===== config.mk =====
export PLATFORM = ihp-sg13g2
export DESIGN_NAME = tick_timer_bank
export DESIGN_NICKNAME = d
export VERILOG_FILES = /design/src/rtl/tick_pkg.sv /design/src/rtl/tick_prescaler.sv /design/src/rtl/tick_timer_bank.sv
export SDC_FILE = /design/constraint.sdc
export NUM_CORES = 1
export LEC_CHECK = 0
export ABC_AREA = 1
export BUFFER_PORTS_ARGS = -buffer_cell sg13g2_buf_2
export CAP_MARGIN = 25
export CORE_ASPECT_RATIO = 1.5
export CORE_MARGIN = 22
export CORE_UTILIZATION = 30
export DETAILED_ROUTE_END_ITERATION = 16
export PLACE_DENSITY = 0.44
export SETUP_SLACK_MARGIN = 0.4
export SLEW_MARGIN = 25
export SYNTH_ARGS = -nofsm -noshare
export SYNTH_HDL_FRONTEND = slang
export SYNTH_HIERARCHICAL = 1
export SYNTH_SLANG_ARGS = --single-unit

===== constraint.sdc =====
create_clock -name clk -period 2.37 [get_ports clk]
set_input_delay 0.1185 -clock clk [delete_from_list [all_inputs] [get_ports clk]]
set_output_delay 0.1185 -clock clk [all_outputs]
set_load 0.005 [all_outputs]

===== src/rtl/tick_pkg.sv =====
// Shared types and helpers for the tick timer bank: channel FSM states,
// channel run modes and the prescaler divide-ratio calculation.
package tick_pkg;

  typedef enum logic {CH_IDLE, CH_RUN} ch_state_t;

  typedef enum logic {MODE_PERIODIC, MODE_ONESHOT} ch_mode_t;

  // Divide ratio from system clock to base tick; 0 flags an unusable tick rate.
  function automatic int calc_div(input int clk_hz, input int tick_hz);
    if (tick_hz <= 0) begin
      return 0;
    end
    return clk_hz / tick_hz;
  endfunction

endpackage


===== src/rtl/tick_prescaler.sv =====
// Base-tick prescaler: a $clog2(DIV)-bit counter wrapping 0..DIV-1 whose
// terminal count is decoded into a one-cycle base_tick. pause holds the count.
module tick_prescaler
  import tick_pkg::*;
#(
  parameter int CLK_HZ       = 100_000_000,
  parameter int BASE_TICK_HZ = 1000
) (
  input  logic clk,
  input  logic rst,
  input  logic pause,
  output logic base_tick
);

  localparam int DIV   = calc_div(CLK_HZ, BASE_TICK_HZ);
  localparam int PSC_W = (DIV >= 2) ? $clog2(DIV) : 1;
  localparam logic [PSC_W-1:0] LAST = PSC_W'(DIV - 1);

  if ((DIV < 2) || ((CLK_HZ % BASE_TICK_HZ) != 0)) begin : g_bad_div
    $error("tick_prescaler: CLK_HZ/BASE_TICK_HZ must be an integer >= 2");
  end

  logic [PSC_W-1:0] r_count;
  logic             w_at_last;

  assign w_at_last = (r_count == LAST);

  // NOTE: sequential state is written with non-blocking assignments so every
  // flop samples the pre-edge value regardless of process ordering.
  always_ff @(posedge clk) begin
    if (rst) begin
      r_count <= '0;
    end else if (!pause) begin
      r_count <= w_at_last ? '0 : r_count + 1'b1;
    end
  end

  // Holding the count while paused means release resumes with no lost tick.
  assign base_tick = w_at_last && !pause;

endmodule


===== src/rtl/tick_timer_bank.sv =====
// Bank of N_CH independent countdown timers clocked by a shared base tick.
// Optional build macro TICK_BANK_PAUSE_EN adds a pause input that freezes
// the prescaler (and hence every channel) while start/stop stay live.
module tick_timer_bank
  import tick_pkg::*;
#(
  parameter int CLK_HZ       = 100_000_000,
  parameter int BASE_TICK_HZ = 1000,
  parameter int N_CH         = 4,
  parameter int CNT_W        = 16
) (
  input  logic                  clk,
  input  logic                  rst,
`ifdef TICK_BANK_PAUSE_EN
  input  logic                  pause,
`endif
  output logic                  base_tick,
  input  logic [N_CH-1:0]       ch_start,
  input  logic [N_CH-1:0]       ch_stop,
  input  logic [N_CH-1:0]       ch_mode,
  input  logic [N_CH*CNT_W-1:0] ch_period,
  output logic [N_CH-1:0]       ch_tick,
  output logic [N_CH-1:0]       ch_busy,
  output logic [N_CH*CNT_W-1:0] ch_remaining
);

  if ((N_CH < 1) || (N_CH > 16)) begin : g_bad_nch
    $error("tick_timer_bank: N_CH must be in 1..16");
  end

  logic w_pause;
  logic w_base_tick;

`ifdef TICK_BANK_PAUSE_EN
  assign w_pause = pause;
`else
  assign w_pause = 1'b0;
`endif

  tick_prescaler #(
    .CLK_HZ       (CLK_HZ),
    .BASE_TICK_HZ (BASE_TICK_HZ)
  ) u_prescaler (
    .clk       (clk),
    .rst       (rst),
    .pause     (w_pause),
    .base_tick (w_base_tick)
  );

  assign base_tick = w_base_tick;

  for (genvar g = 0; g < N_CH; g++) begin : g_ch
    ch_state_t        r_state, w_state_nxt;
    ch_mode_t         r_mode, w_mode_nxt;
    logic [CNT_W-1:0] r_reload, w_reload_nxt;
    logic [CNT_W-1:0] r_remaining, w_remaining_nxt;
    logic             r_tick, w_tick_nxt;
    logic [CNT_W-1:0] w_period;
    logic             w_busy;
    logic [CNT_W-1:0] w_rem_out;

    assign w_period = ch_period[g*CNT_W +: CNT_W];

    // State register.
    always_ff @(posedge clk) begin
      if (rst) begin
        r_state     <= CH_IDLE;
        r_mode      <= MODE_PERIODIC;
        r_reload    <= '0;
        r_remaining <= '0;
        r_tick      <= 1'b0;
      end else begin
        r_state     <= w_state_nxt;
        r_mode      <= w_mode_nxt;
        r_reload    <= w_reload_nxt;
        r_remaining <= w_remaining_nxt;
        r_tick      <= w_tick_nxt;
      end
    end

    // Next-state: stop beats start, start beats a coincident base tick.
    always_comb begin
      // NOTE: every signal gets a default first so no path leaves it
      // unassigned, which would otherwise infer a latch.
      w_state_nxt     = r_state;
      w_mode_nxt      = r_mode;
      w_reload_nxt    = r_reload;
      w_remaining_nxt = r_remaining;
      w_tick_nxt      = 1'b0;

      if (ch_stop[g]) begin
        w_state_nxt     = CH_IDLE;
        w_remaining_nxt = '0;
      end else if (ch_start[g]) begin
        if (w_period != '0) begin
          w_state_nxt     = CH_RUN;
          w_mode_nxt      = ch_mode_t'(ch_mode[g]);
          w_reload_nxt    = w_period;
          w_remaining_nxt = w_period;
        end else begin
          w_state_nxt     = CH_IDLE;
          w_remaining_nxt = '0;
        end
      end else if ((r_state == CH_RUN) && w_base_tick) begin
        if (r_remaining == CNT_W'(1)) begin
          w_tick_nxt = 1'b1;
          if (r_mode == MODE_ONESHOT) begin
            w_state_nxt     = CH_IDLE;
            w_remaining_nxt = '0;
          end else begin
            w_remaining_nxt = r_reload;
          end
        end else begin
          w_remaining_nxt = r_remaining - 1'b1;
        end
      end
    end

    // Outputs.
    always_comb begin
      w_busy    = (r_state == CH_RUN);
      w_rem_out = w_busy ? r_remaining : '0;
    end

    assign ch_tick[g]                      = r_tick;
    assign ch_busy[g]                      = w_busy;
    assign ch_remaining[g*CNT_W +: CNT_W]  = w_rem_out;
  end

endmodule


==> Yosys cells after proc, flatten, opt, wreduce, memory -nomap -nowiden <==
Index checks and enable logic that the tools add are counted.
{ "word_totals": {"reg_bits": 157, "output_inout_bits": 73, "wordCells": 124} }
{ "op_classes": {"mux": 48, "n_reduce_logical": 37, "n_addsub": 5, "eq_ne": 5, "n_bitwise": 8} }
{ "ops": {"columns": ["operator", "count"], "rows": [
  ["$mux W16", 24],
  ["$eq A16 B1 Y1 const B", 4],
  ["$reduce_bool A16 Y1", 4],
  ["$sub A16 B1 Y16 const B", 4],
  ["$mux W1", 24],
  ["$reduce_and A3 Y1", 8],
  ["$reduce_bool A2 Y1", 12],
  ["$add A17 B1 Y17 const B", 1],
  ["$eq A17 B17 Y1 const B", 1],
  ["$reduce_or A4 Y1", 4],
  ["$reduce_or A2 Y1", 5],
  ["$not A1 Y1", 8],
  ["$logic_and A1 B1 Y1", 4]
]} }

==> Logic depth before layout (Yosys ltp) <==
Gate-level depths: netlist (run 1).
{ "depth": {"ltp_word": 4, "ltp_mapped": 14, "depth_no_buf": 13} }

==> Cells and area by module <==
Netlist (run 1), hierarchy kept.
{ "modules_own_cells": {"columns": ["module", "instances", "cells_per_inst", "area_each_um2"], "rows": [
  ["tick_timer_bank", 1, 1209, 15702.1],
  ["tick_prescaler", 1, 104, 1551.3]
]} }

==> Worst setup path after synthesis (run 1) <==
Ideal clock, no wire load.
{ "synth_timing": {"path_kind": "reg-to-reg", "startpoint": "register u_prescaler.r_count[0]", "endpoint": "register g_ch[2].r_remaining[12]", "path_stages_with_launch": 15, "required_ns": 2.253, "arrival_time_ns": 1.291, "slack_ns": 0.961, "period_less_slack_ns": 1.409, "cell_sequence": "dfrbpq_1 > nand2_2 > nor2_2 > inv_1 > nor3_1 > nand2b_1 > inv_1 > nand2_2 > nor2_1 > inv_1 > nor2_1 > inv_1 > buf_2 > a21oi_1 > nand2b_1"} }
{ "synth_via": {"elab_chain_len": 3} }
{ "synth_rtl": {"columns": ["item", "line_no", "rtl"], "rows": [
  ["start: declaration", "tick_prescaler.sv:23", "logic [PSC_W-1:0] r_count;"],
  ["start signal: assignment", "tick_prescaler.sv:34", "r_count <= w_at_last ? '0 : r_count + 1'b1;"],
  ["$eq A17 B17 Y1", "tick_prescaler.sv:26", "assign w_at_last = (r_count == LAST);"],
  ["named net base_tick", "tick_timer_bank.sv:17", "output logic base_tick,"],
  ["$logic_and A1 B1 Y1", "tick_timer_bank.sv:104", "end else if ((r_state == CH_RUN) && w_base_tick) begin"],
  ["$reduce_bool A2 Y1 (no source line)", null, null],
  ["end signal: assignment", "tick_timer_bank.sv:76", "r_remaining <= w_remaining_nxt;"],
  ["end: declaration", "tick_timer_bank.sv:56", "logic [CNT_W-1:0] r_remaining, w_remaining_nxt;"]
]} }
The timed path passes the listed nets, and every way through them passes these cells.
A chain may end at the register's enable or synchronous reset.

==> Worst setup path in the final report (run 1) <==
{ "layout_timing": {"startpoint": "register u_prescaler.r_count[13]", "endpoint": "register g_ch[2].r_remaining[12]"} }
{ "layout_via": {"elab_chain_len": 3} }
{ "layout_rtl": {"columns": ["item", "line_no"], "rows": [
  ["$eq A17 B17 Y1", "tick_prescaler.sv:26"],
  ["$logic_and A1 B1 Y1", "tick_timer_bank.sv:104"],
  ["$reduce_bool A2 Y1 (no source line)", null]
]} }
Every way passes these cells.

==> results of run 1 <==
-- cells in the mapped netlist (2+ instances only) --
library cell and count:
a21o_1 13, a22oi_1 40, nor2_2 18, o21ai_1 63
tiehi 2, nand2_1 288, nor2b_1 14, nand3b_1 2
dfrbpq_1 157, and2_1 3, xor2_1 3, nand3_1 51
buf_4 5, inv_1 157, nor4_1 18, nor2b_2 2
nand2b_1 35, nand4_1 18, inv_2 4, nand2_2 15
buf_1 50, nor3_1 91, xnor2_1 5, buf_8 5
nor3_2 3, nor2_1 112, a21oi_1 117, buf_2 16
-- final cells by class --
type,count,area [um^2],area share
Clock buffer,49,2220,0.0994
Clock inverter,3,16.3,0.000730
Inverter,161,887,0.0397
Multi-Input combinational cell,915,7910,0.354
Sequential cell,157,7690,0.344
Tie cell,161,1170,0.0523
Timing Repair Buffer,262,2460,0.110
-- logic make-up after synthesis --
| logic type | count (synthesis) | share of synthesized area |
|---|---|---|
| simple gates | 673 | 0.322 |
| flops | 157 | 0.446 |
| compound gates | 234 | 0.130 |
| other cells | 3 | 0.00126 |
| buf+inv | 238 | 0.0943 |
| xor+xnor | 8 | 0.00673 |
-- worst max path at each step --
stage | end
after floorplan | g_ch[2].r_remaining[12]
after global placement | g_ch[2].r_remaining[12]
after detailed placement | g_ch[2].r_remaining[12]
after CTS | g_ch[2].r_remaining[12]
after global routing | g_ch[2].r_remaining[12]
final | g_ch[2].r_remaining[12]
-- flip-flops by register name, indices dropped and copies added (netlist names) --
register,cells
u_prescaler/r_count,17
g_ch.r_tick,4
g_ch.r_state,4
g_ch.r_reload,64
g_ch.r_mode,4
g_ch.r_remaining,64
-- per-layer routing --
metal,global-route usage,vias up,part of all wire
Metal5,0,-,0
Metal4,0,0,0.023
Metal3,0.110,159,0.42
Metal2,0.189,4260,0.56
Metal1,-,5024,-
-- power by group --
group          total (mW)  switching, mW  internal, mW
Clock                4.10           1.10          2.99
Combinational       0.584          0.367         0.217
Sequential           3.77         0.0516          3.72
Total                8.45           1.52          6.93
-- through the flow --
stage / cells / area [um^2]
CTS: 1701 / 22300
floorplan: 1471 / 18400
global route: 1708 / 22400
finish: 1708 / 22400
global placement: 1622 / 19600
detailed placement: 1622 / 19600
-- critical path, delay by kind of cell (launching register included) --
family	cells	cell delay, ns
simple gates	7	0.78
compound gates	1	0.09
buf+inv	5	0.55
flops	1	0.20
-- repair_timing --
action,CTS,global route
setup buffers,0,3
hold endpoints to repair,27,4
setup endpoints to repair,0,24
hold buffers,27,4
resized for setup,0,2
==> flow_summary.json, run 1 <==
{
  "path_class": "reg -> reg",
  "timing.final.ws_setup_ns": 0.628,
  "grt_pass1_vias": 9821,
  "ir_drop_v": 0.00481,
  "ios": 151,
  "period_minus_slack_ns": 1.74,
  "synth_top_area_share": 0.446,
  "finClkSkew_ns": 0.0147,
  "finalPower_mw": 8.45,
  "hpwl_um": 35100,
  "fmax_mhz": 574,
  "yosys.area.top_type": "dfrbpq_1",
  "tritoncts": "done",
  "antenna_found_initial": 0,
  "die_y_um": 338,
  "grt.overflow.total": 0,
  "synth.avg_cell_area_um2": 13.1,
  "viasPerCell": 5.53,
  "max_cap_viol_count": 0,
  "critPathRequiredTime_ns": 2.54,
  "p_leak_nw": 2240,
  "die-area_um2": 81000,
  "grt_first_pass_wirelength_um": 67100,
  "syn_area_um2": 17300,
  "violations": "fanout limit",
  "drt_iter0_drc": 425,
  "area.growth.synth_to_final_pct": 29.6,
  "dr_total_vias": 9443,
  "ys_types": 34,
  "die_w_um": 240,
  "setup_viol": 0,
  "slew_headroom": 0.840,
  "p_per_area_nw_per_um2": 378,
  "rows": 77,
  "ys_warn_count": 4,
  "drt-metal2-wl_um": 24500,
  "cpPeakStageDelay_ns": 0.20,
  "final_common_cell": "nand2_1",
  "worstReg2RegStart": "u_prescaler/r_count[13]",
  "worst_hold_path_type": "in -> reg",
  "fin_setup_tns_ns": 0,
  "synth_flop_cell": "dfrbpq_1",
  "diodes": 0,
  "wl_metal3_um": 18500,
  "ys_ff_latch": 157,
  "clk_latency_ns": 0.30,
  "period_share": 0.735,
  "grtUsageTotal": 0.0725,
  "cts.path.max_buffers": 3,
  "startpoint_type": "flop",
  "cp-startpoint": "u_prescaler/r_count[13]",
  "outcome": "finished, violations left",
  "crit_slowest_cell": "dfrbpq_1",
  "tap_cells": 0,
  "post-place-ws_ns": 0.465,
  "cp_cell_sequence": "inv_1 -> nand4_1 -> nor3_1 -> nand2b_1 -> inv_2 -> nand2_2 -> nor2_1 -> inv_1 -> nor2_1 -> inv_2 -> buf_1 -> a21oi_1 -> nand2b_1",
  "post_route_cells_drive_above_1_share": 0.143,
  "holdPathStages": 3,
  "holdWs_ns": 0.0595,
  "holdPathEnd": "g_ch[2].r_reload[6]",
  "clock-sinks": 157,
  "finalHoldViolations": 0,
  "reg2reg_slack_ns": 0.63,
  "nNetsFinal": 1785,
  "gp_congestion": 0.536,
  "min_from": "ch_period[38]",
  "r2r_end": "g_ch[2].r_remaining[12]",
  "crit_path_end_kind": "flop",
  "final_util": 0.393,
  "rsz0062_at_grt": "no",
  "worst_r2r_path_depth": 13,
  "layout_common_cells": "nand2_1, inv_1, dfrbpq_1, tiehi, buf_2",
  "drv_fanout": 1,
  "wl_per_cell_um": 25.7,
  "grt_max_degree": 17,
  "syn-instance-count": 1313,
  "fillCellCount": 3757,
  "synth.yosys.seq_area_share": 0.446,
  "cts_buffers": 49,
  "drv_slew": 0,
  "port_buffers": 150,
  "dr.pass1.iters": 5,
  "core_region_area_um2": 56900,
  "metal4_length_um": 998,
  "clockRootBuffer": "buf_16",
  "tightestPinTransition_ns": 0.402,
  "drc": 0,
  "detail-route-antenna-nets": 0,
  "path_clk_slew_ns": 0.02,
  "synth_area_leaders": "dfrbpq_1, nand2_1, a21oi_1",
  "cp_max_fo": 7,
  "htree_levels": 5,
  "initial_core_util": 0.303,
  "routed_wl_um": 43900,
  "worst_ep_arrival_time_ns": 1.91
}
Power figures use the tool's default switching activity.
==> inputs of run 2 (changes only) <==
- PLACE_DENSITY: 0.44 -> 0.46
- clock period: 2.37 -> 1.6 ns (I/O delays scaled with it)
==> run 2 against run 1 <==
- highest routed layer unchanged
- the run still ends with fanout limit unresolved
- combinational power increased by 70%
- core utilization is 3.5 points higher
- critical path depth fell by 2
- clock power grew 48%
- critical path type unchanged
==> flow_summary.json, run 2 (same netlist as run 1, synthesis figures left out) <==
{
  "wl_per_cell_um": 24.7,
  "hpwl_um": 34500,
  "routed_wl_um": 45000,
  "ios": 151,
  "grtUsageTotal": 0.0736,
  "die_y_um": 338,
  "drv_fanout": 1,
  "final_cells": 1824,
  "worst_ep_arrival_time_ns": 1.51,
  "finClkSkew_ns": 0.00742,
  "dr_total_vias": 9905,
  "area.growth.synth_to_final_pct": 41.1,
  "timing.final.ws_setup_ns": 0.259,
  "use_metal3": 0.110,
  "worst_r2r_path_depth": 11,
  "tightestPinTransition_ns": 0.302,
  "period_minus_slack_ns": 1.34,
  "port_buffers": 150,
  "dr.pass1.iters": 4,
  "grt_max_degree": 17,
  "clk_latency_ns": 0.29,
  "cp_max_fo": 5,
  "use_metal4": 0.000598,
  "holdPathStages": 3,
  "cts.path.max_buffers": 3,
  "worstReg2RegStart": "u_prescaler/r_count[4]",
  "initial_core_util": 0.303,
  "r2r_end": "g_ch[3].r_remaining[9]",
  "period_share": 0.838,
  "finalHoldViolations": 0,
  "rows": 77,
  "post_route_cells_drive_above_1_share": 0.247,
  "diodes": 0,
  "critPathRequiredTime_ns": 1.77,
  "grt.overflow.total": 0,
  "reg_top3": "g_ch.r_reload x64, g_ch.r_remaining x64, u_prescaler/r_count x17",
  "layout_common_cells": "nand2_1, buf_2, tiehi",
  "grt.busiest_layer": "Metal2",
  "cts_buffers": 49,
  "cpPeakStageDelay_ns": 0.20,
  "outcome": "finished, violations left",
  "drt_iter0_drc": 424,
  "antenna_found_initial": 0,
  "tap_cells": 0,
  "rsz0062_at_grt": "yes",
  "post-place-ws_ns": 0.0907,
  "fmax_mhz": 746,
  "drc": 0,
  "path_clk_slew_ns": 0.02,
  "setup_viol": 0,
  "fin_setup_tns_ns": 0,
  "startpoint_type": "flop",
  "metal2_usage": 0.193,
  "ir_drop_v": 0.00943,
  "holdPathEnd": "g_ch[1].r_state",
  "clock-sinks": 157,
  "tritoncts": "done",
  "violations": "fanout limit",
  "gp_congestion": 0.527,
  "min_from": "ch_start[1]",
  "max_cap_viol_count": 0,
  "htree_levels": 5,
  "die_w_um": 240,
  "p_leak_nw": 2150,
  "core_region_area_um2": 56900,
  "final_common_cell": "nand2_1",
  "die-area_um2": 81000,
  "clockRootBuffer": "buf_16",
  "crit_slowest_cell": "dfrbpq_2",
  "drv_slew": 0,
  "dpl.cell_count": 1641,
  "viasPerCell": 5.43,
  "slew_headroom": 0.879,
  "reg2reg_slack_ns": 0.26,
  "crit_path_end_kind": "flop",
  "p_per_area_nw_per_um2": 520,
  "path_class": "reg -> reg",
  "worst_hold_path_type": "in -> reg",
  "detail-route-antenna-nets": 0,
  "cp_cell_sequence": "nand4_1 -> nor3_2 -> nand2b_2 -> buf_8 -> inv_16 -> nand2_2 -> nor2_2 -> buf_8 -> nand2_2 -> a221oi_1 -> nor2b_1",
  "nNetsFinal": 1900,
  "grt_pass1_vias": 10100,
  "grt_first_pass_wirelength_um": 68700
}
## run 2: layout make-up
class | count | area, um^2
Clock inverter | 3 | 16.3
Tie cell | 161 | 1170
Sequential cell | 157 | 7730
Clock buffer | 50 | 2230
Multi-Input combinational cell | 915 | 8420
Timing Repair Buffer | 377 | 3820
Inverter | 161 | 958
Fill cell | 3671 | 32500
## run 2: metal layers
| layer | part of all wire | wire [um] |
|---|---|---|
| Metal5 | 0 | 0 |
| Metal4 | 0.022 | 996 |
| Metal3 | 0.42 | 18700 |
| Metal2 | 0.56 | 25300 |
## run 2: how the worst max path moves through the flow
stage,to,startpoint,slack [ns]
after global routing,g_ch[3].r_remaining[12],u_prescaler/r_count[14],0.17
after detailed placement,g_ch[0].r_remaining[1],u_prescaler/r_count[0],0.09
after CTS,g_ch[2].r_remaining[12],u_prescaler/r_count[8],0.26
after floorplan,g_ch[2].r_remaining[12],u_prescaler/r_count[8],0.35
final,g_ch[3].r_remaining[9],u_prescaler/r_count[4],0.26
after global placement,g_ch[1].r_remaining[0],g_ch[1].r_remaining[5],0.13
## run 2: worst max-delay path, delay by kind of cell (launching register included)
kind                   cells  cell delay [ns]
and+or+nand+nor            7             0.68
buffers and inverters      3             0.25
DFF                        1             0.20
AOI/OAI and AO/OA          1             0.09
## run 2: repair_timing
action | CTS | global route
resized for setup | 110 | 95
pin swaps | 49 | 64
gates cloned | 0 | 0
setup buffers | 57 | 31
endpoints found under the hold margin | 42 | 0
hold buffers | 42 | 0
setup endpoints to repair | 87 | 145
## run 2: power breakdown
group	internal (mW)	total (mW)	switching (mW)
Sequential	5.51	5.59	0.0793
Combinational	0.402	0.992	0.590
Clock	4.44	6.08	1.63
## run 2: per-stage QoR
| step | hold WS (ns) | cell area [um^2] | utilization | total power, mW |
|---|---|---|---|---|
| after floorplan | 0.190 | 18500 | - | 6.13 |
| after global placement | 0.262 | 19800 | 0.349 | 6.44 |
| after detailed placement | 0.264 | 19800 | 0.349 | 6.43 |
| after CTS | 0.00152 | 23600 | 0.416 | 12.7 |
| after global routing | 0.0125 | 24300 | 0.428 | 13.1 |
| final | 0.0307 | 24300 | 0.428 | 12.7 |
